File: src/rtl/timing_beat_gen_if.sv
// Signal bundle between the front panel / hardwired controller and the beat sequencer.
// The slave modport is the sequencer side; master drives the panel and controller inputs.
interface timing_beat_gen_if #(
    parameter int CNT_W = 8
);
    logic             qd;
    logic             step;
    logic             stop;
    logic             short;
    logic             long;
    logic             w1;
    logic             w2;
    logic             w3;
    logic             running;
    logic             cycle_end;
    logic [CNT_W-1:0] cycle_cnt;

    modport master (
        output qd, step, stop, short, long,
        input  w1, w2, w3, running, cycle_end, cycle_cnt
    );

    modport slave (
        input  qd, step, stop, short, long,
        output w1, w2, w3, running, cycle_end, cycle_cnt
    );
endinterface

File: src/rtl/timing_beat_gen.sv
// W1/W2/W3 machine-cycle beat sequencer with QD start, single step and completed-cycle counter.
//   state | meaning
//   IDLE  | halted, waiting for a QD rising edge
//   B1    | beat 1 (final when short)
//   B2    | beat 2 (final unless long)
//   B3    | beat 3 (always final)
module timing_beat_gen #(
    parameter int CNT_W = 8
) (
    input  logic                t3,
    input  logic                clr,
    timing_beat_gen_if.slave    bus
);
    typedef enum logic [1:0] {
        IDLE = 2'd0,
        B1   = 2'd1,
        B2   = 2'd2,
        B3   = 2'd3
    } state_t;

    state_t           state_q;
    state_t           state_d;
    logic             qd_q;
    logic             final_beat;
    logic             w1_q;
    logic             w2_q;
    logic             w3_q;
    logic             running_q;
    logic [CNT_W-1:0] cycle_cnt_q;

    always_comb begin
        state_d    = state_q;
        final_beat = 1'b0;
        case (state_q)
            IDLE: if (bus.qd && !qd_q) state_d = B1;
            B1:   if (bus.short) final_beat = 1'b1;
                  else           state_d    = B2;
            B2:   if (bus.long)  state_d    = B3;
                  else           final_beat = 1'b1;
            B3:   final_beat = 1'b1;
            default: state_d = IDLE;
        endcase
        // Halt requests only take effect at the end of a machine cycle.
        if (final_beat) state_d = (bus.stop || bus.step) ? IDLE : B1;
    end

    always_ff @(posedge t3) begin
        if (clr) begin
            state_q     <= IDLE;
            qd_q        <= 1'b1;
            w1_q        <= 1'b0;
            w2_q        <= 1'b0;
            w3_q        <= 1'b0;
            running_q   <= 1'b0;
            cycle_cnt_q <= '0;
        end else begin
            state_q   <= state_d;
            qd_q      <= bus.qd;
            w1_q      <= (state_d == B1);
            w2_q      <= (state_d == B2);
            w3_q      <= (state_d == B3);
            running_q <= (state_d != IDLE);
            if (final_beat) cycle_cnt_q <= cycle_cnt_q + 1'b1;
        end
    end

    assign bus.w1        = w1_q;
    assign bus.w2        = w2_q;
    assign bus.w3        = w3_q;
    assign bus.running   = running_q;
    assign bus.cycle_end = final_beat;
    assign bus.cycle_cnt = cycle_cnt_q;
endmodule
File: src/flat_wrapper.sv
// flat-port wrapper written by rule: the top's interface ports become plain ports
module timing_beat_gen_flat 
#(
    parameter int CNT_W = 8
)
  (t3, clr, bus_qd, bus_step, bus_stop, bus_short, bus_long, bus_w1, bus_w2, bus_w3, bus_running, bus_cycle_end, bus_cycle_cnt);
  timing_beat_gen_if #(.CNT_W(CNT_W)) bus_i ();
  input  logic t3;
  input  logic clr;
  input wire logic [$bits(bus_i.qd)-1:0] bus_qd;
  input wire logic [$bits(bus_i.step)-1:0] bus_step;
  input wire logic [$bits(bus_i.stop)-1:0] bus_stop;
  input wire logic [$bits(bus_i.short)-1:0] bus_short;
  input wire logic [$bits(bus_i.long)-1:0] bus_long;
  output wire logic [$bits(bus_i.w1)-1:0] bus_w1;
  output wire logic [$bits(bus_i.w2)-1:0] bus_w2;
  output wire logic [$bits(bus_i.w3)-1:0] bus_w3;
  output wire logic [$bits(bus_i.running)-1:0] bus_running;
  output wire logic [$bits(bus_i.cycle_end)-1:0] bus_cycle_end;
  output wire logic [$bits(bus_i.cycle_cnt)-1:0] bus_cycle_cnt;
  assign bus_i.qd = bus_qd;
  assign bus_i.step = bus_step;
  assign bus_i.stop = bus_stop;
  assign bus_i.short = bus_short;
  assign bus_i.long = bus_long;
  assign bus_w1 = bus_i.w1;
  assign bus_w2 = bus_i.w2;
  assign bus_w3 = bus_i.w3;
  assign bus_running = bus_i.running;
  assign bus_cycle_end = bus_i.cycle_end;
  assign bus_cycle_cnt = bus_i.cycle_cnt;
  timing_beat_gen #(.CNT_W(CNT_W)) u_core (.t3(t3), .clr(clr), .bus(bus_i));
endmodule
File: config.mk
export PLATFORM = asap7
export DESIGN_NAME = timing_beat_gen_flat
export DESIGN_NICKNAME = d
export VERILOG_FILES = /design/src/rtl/timing_beat_gen_if.sv /design/src/rtl/timing_beat_gen.sv /design/src/flat_wrapper.sv
export SDC_FILE = /design/constraint.sdc
export NUM_CORES = 1
export LEC_CHECK = 0
export BUFFER_PORTS_ARGS = -buffer_cell BUFx2_ASAP7_75t_R
export CORE_UTILIZATION = 30
export CORNER = TC
export DETAILED_ROUTE_END_ITERATION = 7
export MAX_ROUTING_LAYER = M5
export PLACE_DENSITY = 0.55
export SLEW_MARGIN = 30
export SYNTH_ARGS = -nofsm -noshare
export SYNTH_HDL_FRONTEND = slang
export SYNTH_SLANG_ARGS = --single-unit
File: constraint.sdc
# times in ps, capacitances in fF
create_clock -name t3 -period 471 [get_ports t3]
set_input_delay 70.65 -clock t3 [delete_from_list [all_inputs] [get_ports t3]]
set_output_delay 70.65 -clock t3 [all_outputs]
set_load 1 [all_outputs]
File: asap7_excerpts/config.mk
# Some lines of asap7/config.mk
# The design's config.mk overrides what is set with ?=.
export DONT_USE_CELLS          = *x1p*_ASAP7* *xp*_ASAP7*
export DONT_USE_CELLS          += SDF* ICG*
export MIN_ROUTING_LAYER       ?= M2
export MIN_CLK_ROUTING_LAYER   ?= M4
export MAX_ROUTING_LAYER       ?= M7
File: asap7_excerpts/tech.lef
# Some lines of asap7/lef/asap7_tech_1x_201209.lef
LAYER M2
  TYPE ROUTING ;
  DIRECTION HORIZONTAL ;
  WIDTH 0.018 ;
  PITCH 0.045 0.036 ;
END M2
LAYER M3
  TYPE ROUTING ;
  DIRECTION VERTICAL ;
  PITCH 0.036 ;
  WIDTH 0.018 ;
END M3
LAYER M4
  TYPE ROUTING ;
  DIRECTION HORIZONTAL ;
  PITCH 0.048 ;
  WIDTH 0.024 ;
END M4
LAYER M5
  TYPE ROUTING ;
  DIRECTION VERTICAL ;
  PITCH 0.048 ;
  WIDTH 0.024 ;
END M5
LAYER M6
  TYPE ROUTING ;
  DIRECTION HORIZONTAL ;
  PITCH 0.064 ;
  WIDTH 0.032 ;
END M6
LAYER M7
  TYPE ROUTING ;
  DIRECTION VERTICAL ;
  PITCH 0.064 ;
  WIDTH 0.032 ;
  TYPE ROUTING ;
  DIRECTION VERTICAL ;
END M7
# Some lines of asap7/lef/asap7sc7p5t_28_R_1x_220121a.lef
SITE asap7sc7p5t
  CLASS CORE ;
  SIZE 0.054 BY 0.270 ;
END asap7sc7p5t
File: asap7_excerpts/setRC.tcl
# Some lines of asap7/setRC.tcl
# Resistance in kohm and capacitance in fF, per um of wire. Final timing uses extracted values instead.
set_layer_rc -layer M2 -resistance 4.62311E-02 -capacitance 1.84542E-01
set_layer_rc -layer M3 -resistance 3.63251E-02 -capacitance 1.53955E-01
set_layer_rc -layer M4 -resistance 2.03083E-02 -capacitance 1.89434E-01
set_layer_rc -layer M5 -resistance 1.93005E-02 -capacitance 1.71593E-01
set_layer_rc -layer M6 -resistance 1.18619E-02 -capacitance 1.76146E-01
set_layer_rc -layer M7 -resistance 1.25311E-02 -capacitance 1.47030E-01
set_wire_rc -signal -resistance 3.23151E-02 -capacitance 1.73323E-01
set_wire_rc -clock -resistance 5.13971E-02 -capacitance 1.44549E-01
File: asap7_excerpts/cells.lib
/* An excerpt, not the whole library; the values are those that the flow read. Cells: for some kinds
   of gate, the type with the most instances after synthesis (run 1). It also covers part of the
   worst setup path after layout (run 1). Some of that path's arcs have their delay table, with only
   the index points near the path's slews and loads. The other tables are samples, cut to their
   first index points. All files have the units and conditions of the first. Other cells, attributes
   and tables are omitted. */
/* asap7/lib/NLDM/asap7sc7p5t_AO_RVT_TT_nldm_211120.lib.gz */
library (asap7sc7p5t_AO_RVT_TT_nldm_211120) {
  delay_model : table_lookup;
  capacitive_load_unit (1,ff);
  leakage_power_unit : "1pW";
  time_unit : "1ps";
  voltage_unit : "1V";
  nom_temperature : 25;
  nom_voltage : 0.7;
  operating_conditions (PVT_0P7V_25C) {
    process : 1;
    temperature : 25;
    voltage : 0.7;
  }
  lu_table_template (delay_template_7x7_x1) {
    variable_1 : input_net_transition;
    variable_2 : total_output_net_capacitance;
  }
  cell (AO21x1_ASAP7_75t_R) {
    area : 0.08748;
    pin (Y) {
      direction : output;
      function : "(A1 * A2) + (B)";
      timing () {
        related_pin : "A1";
        timing_sense : positive_unate;
        timing_type : combinational;
        cell_fall (delay_template_7x7_x1) {
          index_1 ("10, 20, 40, 80");
          index_2 ("0.72, 1.44, 2.88");
          values ( \
            "21.1685, 24.2102, 29.479", \
            "24.4273, 27.4572, 32.7291", \
            "29.9196, 33.0527, 38.3962", \
            "37.4254, 40.6912, 46.1233" \
          );
        }
      }
    }
    pin (A1) {
      direction : input;
      capacitance : 0.556025;
    }
    pin (A2) {
      direction : input;
      capacitance : 0.57002;
    }
    pin (B) {
      direction : input;
      capacitance : 0.570737;
    }
  }
}
/* asap7/lib/NLDM/asap7sc7p5t_INVBUF_RVT_TT_nldm_220122.lib.gz */
library (asap7sc7p5t_INVBUF_RVT_TT_nldm_211120) {
  lu_table_template (delay_template_7x7_x1) {
    variable_1 : input_net_transition;
    variable_2 : total_output_net_capacitance;
  }
  cell (BUFx2_ASAP7_75t_R) {
    area : 0.0729;
    pin (Y) {
      direction : output;
      function : "A";
      timing () {
        related_pin : "A";
        timing_sense : positive_unate;
        timing_type : combinational;
        cell_rise (delay_template_7x7_x1) {
          index_1 ("5, 10, 20");
          index_2 ("1.44, 2.88, 5.76");
          values ( \
            "17.1391, 20.4947, 26.5415", \
            "18.9382, 22.2233, 28.3809", \
            "22.2077, 25.515, 31.5351" \
          );
        }
      }
    }
    pin (A) {
      direction : input;
      capacitance : 0.534279;
    }
  }
  cell (INVx1_ASAP7_75t_R) {
    area : 0.04374;
    leakage_power () {
      value : 51.1588;
    }
    pin (Y) {
      direction : output;
      function : "!A";
      timing () {
        related_pin : "A";
        timing_sense : negative_unate;
        timing_type : combinational;
        cell_rise (delay_template_7x7_x1) {
          index_1 ("20, 40, 80");
          index_2 ("0.72, 1.44");
          values ( \
            "11.5932, 15.2686", \
            "15.6899, 20.6986", \
            "21.0838, 28.1233" \
          );
        }
      }
    }
    pin (A) {
      direction : input;
      capacitance : 0.619928;
    }
  }
}
/* asap7/lib/NLDM/asap7sc7p5t_OA_RVT_TT_nldm_211120.lib.gz */
library (asap7sc7p5t_OA_RVT_TT_nldm_211120) {
  power_lut_template (power_template_7x7_x1) {
    variable_1 : input_transition_time;
    variable_2 : total_output_net_capacitance;
  }
  cell (OAI21x1_ASAP7_75t_R) {
    area : 0.11664;
    leakage_power () {
      value : 140.085;
    }
    pin (Y) {
      direction : output;
      function : "(!A1 * !A2) + (!B)";
      internal_power () {
        related_pin : "B";
        when : "(!A1 * A2)";
        rise_power (power_template_7x7_x1) {
          index_1 ("5, 10, 20");
          index_2 ("0.72, 1.44, 2.88");
          values ( \
            "0.340016, 0.343668, 0.349536", \
            "0.330112, 0.336726, 0.33913", \
            "0.325808, 0.327741, 0.335366" \
          );
        }
      }
    }
    pin (A1) {
      direction : input;
      capacitance : 1.1124;
    }
    pin (A2) {
      direction : input;
      capacitance : 0.952497;
    }
    pin (B) {
      direction : input;
      capacitance : 1.25069;
    }
  }
}
/* asap7/lib/NLDM/asap7sc7p5t_SEQ_RVT_TT_nldm_220123.lib */
library (asap7sc7p5t_SEQ_RVT_TT_nldm_220123) {
  lu_table_template (delay_template_7x7) {
    variable_1 : input_net_transition;
    variable_2 : total_output_net_capacitance;
  }
  power_lut_template (passive_power_template_7x1) {
    variable_1 : input_transition_time;
  }
  cell (DFFHQNx1_ASAP7_75t_R) {
    area : 0.2916;
    leakage_power () {
      value : 229.737;
    }
    pin (QN) {
      direction : output;
      function : "IQN";
      timing () {
        related_pin : "CLK";
        timing_sense : non_unate;
        timing_type : rising_edge;
        cell_fall (delay_template_7x7) {
          index_1 ("20, 40, 80");
          index_2 ("1.44, 2.88, 5.76, 11.52");
          values ( \
            "55.6394, 63.9543, 76.3841, 97.0178", \
            "61.2689, 69.5821, 82.014, 102.663", \
            "69.0054, 77.3232, 89.7627, 110.403" \
          );
        }
      }
    }
    pin (CLK) {
      direction : input;
      capacitance : 0.474736;
      internal_power () {
        when : "(!D * !QN)";
        fall_power (passive_power_template_7x1) {
          index_1 ("5, 10, 20");
          values ( \
            "0.573837, 0.570405, 0.564506" \
          );
        }
      }
    }
    pin (D) {
      direction : input;
      capacitance : 0.558822;
    }
    ff (IQN,IQNN) {
      clocked_on : "CLK";
      next_state : "!D";
    }
  }
}
/* asap7/lib/NLDM/asap7sc7p5t_SIMPLE_RVT_TT_nldm_211120.lib.gz */
library (asap7sc7p5t_SIMPLE_RVT_TT_nldm_211120) {
  lu_table_template (delay_template_7x7_x1) {
    variable_1 : input_net_transition;
    variable_2 : total_output_net_capacitance;
  }
  cell (AND2x2_ASAP7_75t_R) {
    area : 0.08748;
    pin (Y) {
      direction : output;
      function : "(A * B)";
      timing () {
        related_pin : "A";
        timing_sense : positive_unate;
        timing_type : combinational;
        cell_fall (delay_template_7x7_x1) {
          index_1 ("10, 20");
          index_2 ("5.76, 11.52");
          values ( \
            "30.1952, 40.002", \
            "33.8085, 43.554" \
          );
        }
      }
    }
    pin (A) {
      direction : input;
      capacitance : 0.483326;
    }
    pin (B) {
      direction : input;
      capacitance : 0.526322;
    }
  }
}
== The excerpt's cells in the synthesized netlist (run 1) ==
{| class="wikitable"
|+ Instances and area
! cell !! count !! area of all instances (sq um)
|-
| INVx1 || 18 || 0.787
|-
| DFFHQNx1 || 15 || 4.374
|-
| OAI21x1 || 7 || 0.816
|-
| AND2x2 || 4 || 0.350
|-
| AO21x1 || 3 || 0.262
|-
| types not in the excerpt (11) || 28 || 2.785
|-
| total || 75 || 9.375
|}

== Worst setup path after layout (run 1), arc by arc ==
Extracted parasitics: loads include the wires, and delays are computed at the effective capacitance, not at the whole load.

* Kind: register -> output
* Launch clock arrival: 42.3 ps

{| class="wikitable"
|+ Arc by arc
! cell !! timing arc !! edge in and out !! wire delay to the input (ps) !! input transition (ps) !! fanout !! load capacitance (fF) !! cell delay (ps)
|-
| DFFHQNx1 || CLK to QN || rise to fall || 0.0 || 26.2 || 5 || 3.25 || 67.2
|-
| AO21x1 || A1 to Y || fall to fall || 0.3 || 38.1 || 3 || 1.71 || 33.5
|-
| AND2x2 || A to Y || fall to fall || 0.1 || 17.1 || 7 || 6.49 || 33.7
|-
| INVx1 || A to Y || fall to rise || 0.7 || 27.8 || 1 || 0.57 || 12.3
|-
| BUFx2 || A to Y || rise to rise || 0.0 || 13.0 || 1 || 1.17 || 19.3
|}

* Arrival time: 209.5 ps
* Data required time: 400.4 ps
* Path slack: 190.9 ps

==> results of run 1 <==
## registers in the layout, indices dropped and copies added (netlist names)
register              cells
u_core.qd_q               1
u_core.bus.w2             1
u_core.bus.cycle_cnt      8
u_core.state_q            2
u_core.bus.w1             1
u_core.bus.w3             1
u_core.bus.running        1
## worst max-delay path: stages (launching register included)
cell and delay, ps:
DFFHQNx1_ASAP7_75t_R 67, AO21x1_ASAP7_75t_R 33, AND2x2_ASAP7_75t_R 34, INVx1_ASAP7_75t_R 12, BUFx2_ASAP7_75t_R 19
## final timing paths
path | endpoint | slack, ps | cells past startpoint
worst min-delay path | u_core.state_q[1] | 44 | 2
worst max-delay path | bus_cycle_end | 191 | 4
worst min register to register | u_core.bus.w3 | 66 | 1
worst max register to register | u_core.bus.cycle_cnt[7] | 228 | 5
## power groups by stage
stage	Clock [mW]	Combinational, mW	Sequential, mW
finish	0.0205	0.00463	0.0387
global placement	0	0.00466	0.0403
global route	0.0226	0.00491	0.0387
detailed placement	0	0.00469	0.0403
CTS	0.0209	0.00470	0.0387
floorplan	0	0.00279	0.0403
## per-layer routing
metal / vias to the layer above / wire length (um) / track usage, %
M1: 280 / - / -
M6: 0 / 0 / -
M7: - / 0 / -
M2: 321 / 60 / 7.400
M3: 28 / 62 / 5.917
M4: 13 / 11 / 1.426
M5: 0 / 11 / 2.547
## final cells by class
type	count	area (um^2)	area share (%)
sequential	15	4.374	36.23
multi-input combinational	41	4.068	33.70
timing repair buffer	19	1.385	11.47
tap	40	1.166	9.662
inverter	18	0.7873	6.522
clock buffer	4	0.2916	2.415
## logic make-up (layout without fill, tap and decap cells)
group                  count (synthesis)  after routing  synth area share (%)
XOR/XNOR                               1              1                 1.711
buffers and inverters                 19             41                 9.953
AO/OA/AOI/OAI                         16             16                 18.97
AND/OR/NAND/NOR                       24             24                 22.71
flip-flops                            15             15                 46.66
## placed cells by master (no fill, tap or decap), types with 2 or more instances in the layout
cell / instances
AO21x1_ASAP7_75t_R: 3
OR2x2_ASAP7_75t_R: 6
BUFx2_ASAP7_75t_R: 23
AND3x1_ASAP7_75t_R: 5
OA211x2_ASAP7_75t_R: 3
DFFHQNx1_ASAP7_75t_R: 15
OR3x1_ASAP7_75t_R: 4
AOI21x1_ASAP7_75t_R: 3
OAI21x1_ASAP7_75t_R: 7
NAND2x1_ASAP7_75t_R: 2
AND2x2_ASAP7_75t_R: 4
INVx1_ASAP7_75t_R: 18
## per-stage QoR
| stage | setup slack [ps] | util, % |
|---|---|---|
| floorplan | 239.2 | - |
| global placement | 213.6 | 39.22 |
| detailed placement | 212.4 | 39.22 |
| CTS | 189.4 | 40.19 |
| global route | 180.2 | 40.19 |
| finish | 190.9 | 40.19 |
==> impl_metrics.sql, run 1 <==
INSERT INTO impl_metrics (metric_group, metric, value, unit) VALUES
('timing', 'timing.setup.tns', '0', 'ps'),
('timing', 'fmaxAchievable', '3.570', 'GHz'),
('die', 'die_area', '57.61', 'um^2'),
('power_and_ir_drop', 'comb_power_share', '7.2', '%'),
('clocking', 'tritoncts', 'done', ''),
('timing', 'timing.slew.headroom', '76.96', '%'),
('clocking', 'post_cts_setup_buffers', '0', ''),
('power_and_ir_drop', 'totalPowerFinal', '63.83', 'uW'),
('clocking', 'post_cts.resized_instances', '0', ''),
('hold_path', 'worstHoldPathType', 'in -> reg', ''),
('hold_path', 'worst_hold_startpoint', 'clr', ''),
('logic_synthesis', 'yosys_register_bits', '15', ''),
('logic_synthesis', 'seq_area_frac_synth', '46.66', '%'),
('layout', 'number_of_standard_cells_in_the_layout_taps_in_and_fillers_out', '137', ''),
('placement', 'placed_cells', '133', ''),
('logic_synthesis', 'syn_nets', '82', ''),
('clocking', 'tritoncts_num_sinks', '15', ''),
('logic_synthesis', 'synthCells', '75', ''),
('logic_synthesis', 'yosys_warnings', '1', ''),
('clocking', 'cts.path.max_buffers', '2', ''),
('logic_synthesis', 'async_flop_share', '0', '%'),
('timing', 'whs', '43.82', 'ps'),
('worst_setup_path', 'critical_path_arrival', '209', 'ps'),
('detailed_routing', 'viasPerCell', '4.686', ''),
('power_and_ir_drop', 'power_switching_share', '22.86', '%'),
('power_and_ir_drop', 'seq_power_share', '60.6', '%'),
('clocking', 'clk_pin_slew_worst_paths', '26', 'ps'),
('timing', 'layout_worst_path_cycle_share', '59.48', '%'),
('placement', 'gpl.final_weighted_congestion', '0.4980', ''),
('grt', 'vias_in_the_first_global_route', '628', ''),
('run_status', 'outcome', 'finished, final reports clean', ''),
('timing', 'rsz0062_at_grt', 'no', ''),
('logic_synthesis', 'synth.largest_area_cell', 'DFFHQNx1_ASAP7_75t_R', ''),
('die', 'core.rowCount', '20', ''),
('detailed_routing', 'first_iter_violations', '4', ''),
('worst_setup_path', 'timing.critical_path.from_type', 'flip-flop', ''),
('logic_synthesis', 'syn_area_per_cell', '0.1250', 'um^2'),
('logic_synthesis', 'ys_types', '16', ''),
('power_and_ir_drop', 'internal-power', '49.23', 'uW'),
('worst_setup_path', 'reg2reg_from', 'u_core.bus.cycle_cnt[1]', ''),
('power_and_ir_drop', 'power_switching', '14.59', 'uW'),
('clocking', 'post_cts_hold_buffer_count', '0', ''),
('power_and_ir_drop', 'static-leakage-power', '10.99', 'nW'),
('worst_setup_path', 'startpoint', 'u_core.state_q[1]', ''),
('timing', 'finalWorstPathRequiredPeriod', '280.1', 'ps'),
('logic_synthesis', 'synth.most_common_cell', 'INVx1_ASAP7_75t_R', ''),
('logic_synthesis', 'synth_top_cells_by_area', 'DFFHQNx1_ASAP7_75t_R 47%, OAI21x1_ASAP7_75t_R 8.7%, INVx1_ASAP7_75t_R 8.4%, OR2x2_ASAP7_75t_R 5.6%, AND3x1_ASAP7_75t_R 4.7%', ''),
('layout', 'finalNetCount', '105', ''),
('power_and_ir_drop', 'powerDensity', '5288', 'nW/um^2'),
('logic_synthesis', 'synth.top_cells.by_count', '18 x INVx1_ASAP7_75t_R, 15 x DFFHQNx1_ASAP7_75t_R, 7 x OAI21x1_ASAP7_75t_R', ''),
('layout', 'stdcell_area', '12.07', 'um^2'),
('placement', 'io_buffers', '19', ''),
('die', 'die_height', '7.590', 'um'),
('logic_synthesis', 'synth_largest_type_area_fraction', '46.66', '%'),
('clocking', 'cts_max_level', '1', ''),
('power_and_ir_drop', 'maximum_ir_drop_on_the_vdd_rail', '0.002256', 'V'),
('layout', 'post_route_cells_drive_above_1_share', '39.18', '%'),
('timing', 'hold_violations', '0', ''),
('grt', 'grt_remaining_overflow', '0', ''),
('logic_synthesis', 'syn_area', '9.375', 'um^2'),
('grt', 'grtUsageTotal', '4.520', '%'),
('detailed_routing', 'number_of_iterations_in_the_first_detailed_routing_pass', '2', ''),
('worst_setup_path', 'criticalPathCategory', 'reg -> out', ''),
('timing', 'setup_viol', '0', ''),
('grt', 'pin_count_of_the_biggest_net_entering_global_routing', '11', ''),
('clocking', 'cts-root-buf', 'BUFx2_ASAP7_75t_R', ''),
('detailed_routing', 'totalWireLength', '145', 'um'),
('placement', 'place.detailed.hpwl', '117.5', 'um'),
('detailed_routing', 'route.antenna.remaining_nets', '0', ''),
('power_and_ir_drop', 'p_clk_share', '32.1', '%'),
('detailed_routing', 'number_of_design_rule_violations_left_after_detail_routing', '0', '');
No activity file was read; power rests on OpenSTA's default activity.
==> run 2: changes to the inputs <==
--- a/config.mk
+++ b/config.mk
@@ -5,12 +5,13 @@
 export SDC_FILE = /design/constraint.sdc
 export NUM_CORES = 1
 export LEC_CHECK = 0
+export ABC_AREA = 1
 export BUFFER_PORTS_ARGS = -buffer_cell BUFx2_ASAP7_75t_R
 export CORE_UTILIZATION = 30
 export CORNER = TC
 export DETAILED_ROUTE_END_ITERATION = 7
 export MAX_ROUTING_LAYER = M5
-export PLACE_DENSITY = 0.55
+export PLACE_DENSITY = 0.56
 export SLEW_MARGIN = 30
 export SYNTH_ARGS = -nofsm -noshare
 export SYNTH_HDL_FRONTEND = slang
==> constraint.sdc (replaced) <==
# times in ps, capacitances in fF
create_clock -name t3 -period 240 [get_ports t3]
set_input_delay 36 -clock t3 [delete_from_list [all_inputs] [get_ports t3]]
set_output_delay 36 -clock t3 [all_outputs]
set_load 1 [all_outputs]
==> impl_metrics.sql, run 2 <==
INSERT INTO impl_metrics (metric_group, metric, value, unit) VALUES
('run_status', 'outcome', 'finished, final reports clean', ''),
('detailed_routing', 'routed-via-count', '677', ''),
('layout', 'post_route_cells_drive_above_1_share', '41.07', '%'),
('grt', 'pin_count_of_the_biggest_net_entering_global_routing', '9', ''),
('hold_path', 'worst_hold_startpoint', 'bus_long', ''),
('logic_synthesis', 'syn_nets', '90', ''),
('timing', 'slew_viol_final', '0', ''),
('clocking', 'tritoncts', 'done', ''),
('clocking', 'clk_pin_slew_worst_paths', '28', 'ps'),
('worst_setup_path', 'max_stage_delay', '69', 'ps'),
('layout', 'num_antenna_cells', '0', ''),
('die', 'die_width', '7.890', 'um'),
('layout', 'layout_common_cells', '23 x BUFx2_ASAP7_75t_R, 17 x INVx1_ASAP7_75t_R, 15 x DFFHQNx1_ASAP7_75t_R, 9 x NOR2x1_ASAP7_75t_R, 8 x NAND2x1_ASAP7_75t_R', ''),
('die', 'die_area', '62.25', 'um^2'),
('detailed_routing', 'routed_wl_per_cell', '1.097', 'um'),
('clocking', 'clk-insertion-delay-late', '43', 'ps'),
('logic_synthesis', 'seq_area_frac_synth', '42.02', '%'),
('placement', 'io_buffers', '19', ''),
('clocking', 'cts-root-buf', 'BUFx2_ASAP7_75t_R', ''),
('logic_synthesis', 'syn_area', '10.41', 'um^2'),
('clocking', 'tritoncts_num_sinks', '15', ''),
('worst_setup_path', 'regToRegSetupSlack', '18', 'ps'),
('power_and_ir_drop', 'totalPowerFinal', '178.2', 'uW'),
('die', 'design.core.area', '33.07', 'um^2'),
('timing', 'finalWorstPathRequiredPeriod', '227.6', 'ps'),
('worst_setup_path', 'timing.critical_path.from_type', 'flip-flop', ''),
('timing', 'timing.setup.tns', '0', 'ps'),
('timing', 'worst-slew-pin-transition', '49.88', 'ps'),
('placement', 'postPlaceCellArea', '13.12', 'um^2'),
('job', 'maxCapViolCount', '0', ''),
('worst_setup_path', 'critical_path_required', '204', 'ps'),
('clocking', 'cts.path.max_buffers', '2', ''),
('worst_setup_path', 'worst_r2r_endpoint', 'u_core.bus.cycle_cnt[6]', ''),
('worst_setup_path', 'timing.critical_path.buf_inv', '2', ''),
('worst_setup_path', 'critical_path_arrival', '192', 'ps'),
('timing', 'timing.slew.headroom', '84.41', '%'),
('logic_synthesis', 'yosys_warnings', '1', ''),
('hold_path', 'min_delay_path_depth', '2', ''),
('placement', 'dpl_worst_slack', '17.85', 'ps'),
('timing', 'setup_viol', '0', ''),
('logic_synthesis', 'ys_types', '21', ''),
('layout', 'fill_cells', '194', ''),
('worst_setup_path', 'cp_max_fo', '4', ''),
('worst_setup_path', 'timing.critical_path.to_type', 'output pin', ''),
('grt', 'grt_remaining_overflow', '0', ''),
('timing', 'fmaxAchievable', '4.395', 'GHz'),
('worst_setup_path', 'criticalPathCategory', 'reg -> out', ''),
('power_and_ir_drop', 'maximum_ir_drop_on_the_vdd_rail', '0.006834', 'V'),
('placement', 'gpl.final_weighted_congestion', '0.4999', ''),
('worst_setup_path', 'reg2reg_from', 'u_core.state_q[1]', ''),
('logic_synthesis', 'post_synth_xor_area_fraction', '0', '%'),
('logic_synthesis', 'synth_compound_gate_area_share', '12.61', '%'),
('layout', 'finalNetCount', '120', ''),
('logic_synthesis', 'synthAdderAreaFrac', '0', '%'),
('hold_path', 'worst_hold_path.endpoint', 'u_core.bus.w3', ''),
('grt', 'wire_length_of_the_first_global_routing_pass', '295', 'um'),
('die', 'die_height', '7.890', 'um'),
('timing', 'final.setup.worst_slack', '12.45', 'ps'),
('clocking', 'cts_max_level', '1', ''),
('worst_setup_path', 'startpoint', 'u_core.state_q[1]', ''),
('layout', 'syn_to_final_growth', '33.05', '%'),
('logic_synthesis', 'async_flop_share', '0', '%'),
('detailed_routing', 'first_iter_violations', '11', ''),
('timing', 'whs', '10.85', 'ps'),
('worst_setup_path', 'cpMaxStageDelayCell', 'DFFHQNx1_ASAP7_75t_R', ''),
('logic_synthesis', 'synth_largest_type_area_fraction', '42.02', '%'),
('clocking', 'post_cts.resized_instances', '0', ''),
('logic_synthesis', 'yosys_register_bits', '15', ''),
('power_and_ir_drop', 'static-leakage-power', '12.01', 'nW'),
('logic_synthesis', 'synth.most_common_cell', 'INVx1_ASAP7_75t_R', ''),
('detailed_routing', 'totalWireLength', '169', 'um'),
('layout', 'largest_reg_flops', '8', ''),
('timing', 'hold_violations', '0', ''),
('logic_synthesis', 'dominant_combinational_cell_family_by_area_after_synthesis', 'simple AND/OR/NAND/NOR gates', ''),
('logic_synthesis', 'synth_ff_type', 'DFFHQNx1_ASAP7_75t_R', ''),
('worst_setup_path', 'dominant_delay_contributor_by_cell_family_on_the_critical_path', 'flip-flops', ''),
('clocking', 'cts_made_buffers', '3', ''),
('worst_setup_path', 'crit_chain', 'NAND2x1 -> NAND2x2 -> INVx5 -> BUFx2', ''),
('timing', 'layout_worst_path_cycle_share', '94.81', '%'),
('power_and_ir_drop', 'powerDensity', '12870', 'nW/um^2'),
('hold_path', 'worstHoldPathType', 'in -> reg', ''),
('logic_synthesis', 'synthCells', '83', ''),
('logic_synthesis', 'syn_area_per_cell', '0.1254', 'um^2'),
('die', 'core.rowCount', '21', ''),
('layout', 'stdcell_area', '13.85', 'um^2'),
('timing', 'fin_skew', '3.829', 'ps'),
('timing', 'rsz0062_at_grt', 'no', ''),
('logic_synthesis', 'synth.largest_area_cell', 'DFFHQNx1_ASAP7_75t_R', ''),
('grt', 'grtUsageTotal', '5.097', '%'),
('logic_synthesis', 'synth_top_cells_by_area', 'DFFHQNx1_ASAP7_75t_R 42%, NOR2x1_ASAP7_75t_R 7.6%, INVx1_ASAP7_75t_R 7.1%, NAND2x1_ASAP7_75t_R 6.7%, OAI21x1_ASAP7_75t_R 6.7%', ''),
('die', 'initial_utilization', '31.48', '%'),
('placement', 'place.detailed.hpwl', '135', 'um'),
('grt', 'vias_in_the_first_global_route', '723', ''),
('detailed_routing', 'number_of_iterations_in_the_first_detailed_routing_pass', '2', ''),
('detailed_routing', 'viasPerCell', '4.396', ''),
('layout', 'layout.cells.most_common', 'BUFx2_ASAP7_75t_R', ''),
('clocking', 'post_cts_hold_buffer_count', '0', ''),
('logic_synthesis', 'synth.top_cells.by_count', '17 x INVx1_ASAP7_75t_R, 15 x DFFHQNx1_ASAP7_75t_R, 9 x NOR2x1_ASAP7_75t_R', ''),
('detailed_routing', 'route.antenna.remaining_nets', '0', ''),
('detailed_routing', 'number_of_design_rule_violations_left_after_detail_routing', '0', ''),
('worst_setup_path', 'rr_worst_depth', '8', ''),
('die', 'io_pins', '20', ''),
('logic_synthesis', 'synthSimpleGateAreaFrac', '35.43', '%');
[run 2: cell count changes in the layout (fill, tap and decap cells not counted), sizes merged, moves of 3 or more]
cell   delta
OR2       -5
OR3       -4
OA211     -3
BUF       +7
NAND2     +8
NOR2     +12
[run 2: through the flow]
step / utilization [%] / cells
finish: 41.89 / 154
detailed placement: 39.68 / 145
global placement: 39.68 / 145
global route: 41.89 / 154
CTS: 41.36 / 152
floorplan: - / 83
[run 2: routing by layer]
metal | track usage [%] | wire length [um] | part of all wire, % | vias to the layer above
M1 | - | - | - | 308
M2 | 8.447 | 75 | 44 | 331
M3 | 6.968 | 71 | 42 | 27
M4 | 1.667 | 11 | 6.5 | 11
M5 | 2.233 | 10 | 5.9 | 0
M6 | - | 0 | 0 | 0
M7 | - | 0 | 0 | -
[run 2: layout make-up]
cell class | count | area (um^2) | area share [%]
clock buffers | 4 | 0.2916 | 2.105
repair buffers | 26 | 1.997 | 14.42
well taps | 42 | 1.225 | 8.842
inverters | 20 | 0.9623 | 6.947
flip-flops and latches | 15 | 4.374 | 31.58
multi-input cells | 47 | 5.001 | 36.11
[run 2: worst max path at each step]
stage / endpoint / slack [ps] / cells after the start
2_1_floorplan: u_core.bus.cycle_cnt[6] / 20 / 7
3_3_place_gp: u_core.bus.cycle_cnt[6] / 22 / 7
3_5_place_dp: u_core.bus.cycle_cnt[6] / 18 / 7
4_1_cts: bus_cycle_end / 2 / 4
5_1_grt: bus_cycle_end / 5 / 4
6_report: bus_cycle_end / 12 / 4
[run 2: worst reg2reg max path, stage by stage (launching register included)]
cell and delay, ps:
DFFHQNx1_ASAP7_75t_R 69, NAND2x1_ASAP7_75t_R 29, NAND2x2_ASAP7_75t_R 18, BUFx3_ASAP7_75t_R 24, NOR2x2_ASAP7_75t_R 14, NAND2x2_ASAP7_75t_R 17
NOR2x2_ASAP7_75t_R 17, NOR2x2_ASAP7_75t_R 14, NOR2x2_ASAP7_75t_R 10
[run 2: power breakdown]
group / total [mW] / switching [mW] / leakage [nW] / internal (mW)
logic: 0.0484 / 0.0247 / 8.42 / 0.0236
registers: 0.0896 / 0.00427 / 3.32 / 0.0853
clock network: 0.0402 / 0.0233 / 0.273 / 0.0170
total: 0.178 / 0.0523 / 12.0 / 0.126
[run 2: what timing repair did]
item,4_1_cts,5_1_grt
setup endpoints to repair,1,1
setup buffers,3,2
pin swaps,1,1
[run 2: kinds of logic after synthesis]
kind of cell | Yosys count
compound gates | 12
buf+inv | 21
flops | 15
simple gates | 35
==> run 3: changes to the inputs <==
--- a/config.mk
+++ b/config.mk
@@ -11,7 +11,7 @@
 export CORNER = TC
 export DETAILED_ROUTE_END_ITERATION = 7
 export MAX_ROUTING_LAYER = M5
-export PLACE_DENSITY = 0.56
+export PLACE_DENSITY = 0.62
 export SLEW_MARGIN = 30
 export SYNTH_ARGS = -nofsm -noshare
 export SYNTH_HDL_FRONTEND = slang
==> constraint.sdc (replaced) <==
# times in ps, capacitances in fF
create_clock -name t3 -period 240 [get_ports t3]
set_input_delay 24 -clock t3 [delete_from_list [all_inputs] [get_ports t3]]
set_output_delay 24 -clock t3 [all_outputs]
set_load 1 [all_outputs]
==> impl_metrics.sql, run 3 (synthesis results as in run 2) <==
INSERT INTO impl_metrics (metric_group, metric, value, unit) VALUES
('run_status', 'outcome', 'finished, final reports clean', ''),
('die', 'die_width', '7.890', 'um'),
('detailed_routing', 'routed_wl_per_cell', '1.065', 'um'),
('placement', 'gpl.final_weighted_congestion', '0.5294', ''),
('die', 'die_area', '62.25', 'um^2'),
('detailed_routing', 'number_of_design_rule_violations_left_after_detail_routing', '0', ''),
('detailed_routing', 'totalWireLength', '163', 'um'),
('detailed_routing', 'route.antenna.remaining_nets', '0', ''),
('hold_path', 'worst_hold_path.endpoint', 'u_core.bus.w2', ''),
('die', 'design.core.area', '33.07', 'um^2'),
('timing', 'timing.setup.tns', '0', 'ps'),
('worst_setup_path', 'regToRegSetupSlack', '24', 'ps'),
('timing', 'worst-slew-pin-transition', '51.75', 'ps'),
('worst_setup_path', 'critical_path_arrival', '207', 'ps'),
('detailed_routing', 'viasPerCell', '4.582', ''),
('detailed_routing', 'first_iter_violations', '0', ''),
('worst_setup_path', 'criticalPathCategory', 'reg -> out', ''),
('worst_setup_path', 'timing.critical_path.to_type', 'output pin', ''),
('die', 'die_height', '7.890', 'um'),
('die', 'io_pins', '20', ''),
('clocking', 'clk-insertion-delay-late', '44', 'ps'),
('hold_path', 'worst_hold_startpoint', 'bus_short', ''),
('clocking', 'cts_made_buffers', '3', ''),
('timing', 'fmaxAchievable', '4.337', 'GHz'),
('detailed_routing', 'routed-via-count', '701', ''),
('worst_setup_path', 'timing.critical_path.from_type', 'flip-flop', ''),
('layout', 'layout.cells.most_common', 'BUFx2_ASAP7_75t_R', ''),
('grt', 'grt_remaining_overflow', '0', ''),
('placement', 'io_buffers', '19', ''),
('grt', 'pin_count_of_the_biggest_net_entering_global_routing', '10', ''),
('die', 'initial_utilization', '31.48', '%'),
('power_and_ir_drop', 'powerDensity', '13580', 'nW/um^2'),
('clocking', 'cts.path.max_buffers', '2', ''),
('timing', 'slew_viol_final', '0', ''),
('hold_path', 'min_delay_path_depth', '3', ''),
('worst_setup_path', 'rr_worst_depth', '7', ''),
('hold_path', 'worstHoldPathType', 'in -> reg', ''),
('clocking', 'clk_pin_slew_worst_paths', '29', 'ps'),
('clocking', 'post_cts.resized_instances', '0', ''),
('power_and_ir_drop', 'static-leakage-power', '11.79', 'nW'),
('worst_setup_path', 'reg2reg_from', 'u_core.state_q[1]', ''),
('timing', 'fin_skew', '4.273', 'ps'),
('die', 'core.rowCount', '21', ''),
('clocking', 'cts_max_level', '1', ''),
('placement', 'place.detailed.hpwl', '136.9', 'um'),
('timing', 'finalWorstPathRequiredPeriod', '230.6', 'ps'),
('job', 'maxCapViolCount', '0', ''),
('detailed_routing', 'm3_length', '71', 'um'),
('clocking', 'cts-root-buf', 'BUFx2_ASAP7_75t_R', ''),
('timing', 'rsz0062_at_grt', 'no', ''),
('layout', 'largest_reg_flops', '8', ''),
('clocking', 'tritoncts_num_sinks', '15', ''),
('grt', 'grtUsageTotal', '4.827', '%'),
('timing', 'layout_worst_path_cycle_share', '96.07', '%'),
('detailed_routing', 'm4_wirelength', '16', 'um'),
('timing', 'hold_violations', '0', ''),
('detailed_routing', 'number_of_iterations_in_the_first_detailed_routing_pass', '1', ''),
('power_and_ir_drop', 'maximum_ir_drop_on_the_vdd_rail', '0.007100', 'V'),
('worst_setup_path', 'worst_r2r_endpoint', 'u_core.bus.cycle_cnt[6]', ''),
('layout', 'post_route_cells_drive_above_1_share', '40.54', '%'),
('detailed_routing', 'highest_layer', 'M5', ''),
('clocking', 'tritoncts', 'done', ''),
('worst_setup_path', 'critical_path_required', '216', 'ps'),
('timing', 'setup_viol', '0', ''),
('grt', 'wire_length_of_the_first_global_routing_pass', '278', 'um'),
('power_and_ir_drop', 'totalPowerFinal', '188.1', 'uW'),
('layout', 'syn_to_final_growth', '33.05', '%'),
('layout', 'num_antenna_cells', '0', ''),
('layout', 'layout_common_cells', '25 x BUFx2_ASAP7_75t_R, 17 x INVx1_ASAP7_75t_R, 15 x DFFHQNx1_ASAP7_75t_R, 9 x NOR2x1_ASAP7_75t_R, 8 x NAND2x1_ASAP7_75t_R', ''),
('worst_setup_path', 'cp_max_fo', '5', ''),
('layout', 'finalNetCount', '119', ''),
('detailed_routing', 'detail_route.wirelength.m2', '67', 'um'),
('timing', 'timing.slew.headroom', '83.83', '%'),
('grt', 'vias_in_the_first_global_route', '714', '');
-- run 3: worst max path at each step --
stage	start	slack, ps	endpoint	depth (start not counted)
4_1_cts	u_core.state_q[1]	2	bus_cycle_end	4
5_1_grt	u_core.state_q[1]	1	bus_cycle_end	4
3_5_place_dp	u_core.state_q[1]	18	u_core.bus.cycle_cnt[6]	7
3_3_place_gp	u_core.state_q[1]	22	u_core.bus.cycle_cnt[6]	7
6_report	u_core.state_q[1]	9	bus_cycle_end	4
2_1_floorplan	u_core.state_q[1]	20	u_core.bus.cycle_cnt[6]	7
-- run 3: power breakdown --
part	leakage, nW	internal, mW	total [mW]	switching (mW)
clock	0.512	0.0303	0.0549	0.0246
combinational	7.96	0.0198	0.0431	0.0234
sequential	3.32	0.0853	0.0901	0.00479
total	11.8	0.135	0.188	0.0528
-- run 3: worst max-delay path: stages (launching register included) --
cell and delay, ps:
DFFHQNx1_ASAP7_75t_R 72, OAI21x1_ASAP7_75t_R 23, NAND2x2_ASAP7_75t_R 30, INVx5_ASAP7_75t_R 14, BUFx2_ASAP7_75t_R 22
-- run 3: what timing repair did --
item	4_1_cts	5_1_grt
setup buffers	0	1
hold buffers	3	0
endpoints found under the hold margin	4	0
setup endpoints to repair	0	1
-- run 3: metrics by stage --
stage | cells | area [um^2] | worst slack, ps | hold slack [ps] | util (%)
after floorplan | 83 | 10.41 | 19.81 | 28.05 | -
after global placement | 145 | 13.12 | 21.87 | 49.08 | 39.68
after detailed placement | 145 | 13.12 | 18.23 | 48.91 | 39.68
after CTS | 152 | 13.76 | 1.985 | 0.7136 | 41.62
after global routing | 153 | 13.85 | 0.9898 | 1.055 | 41.89
final | 153 | 13.85 | 9.428 | 1.373 | 41.89
-- run 3: final cells by class --
class	instances	area [um^2]
Inverter	20	0.9623
Timing Repair Buffer	25	1.866
Tap cell	42	1.225
Multi-Input combinational cell	47	5.001
Fill cell	184	19.22
Sequential cell	15	4.374
Clock buffer	4	0.4228
-- run 3: routing by layer --
metal | global-route usage [%] | up-vias
M1 | - | 306
M2 | 7.143 | 352
M3 | 7.074 | 33
M4 | 2.569 | 10
M5 | 1.441 | 0
M6 | - | 0
M7 | - | -
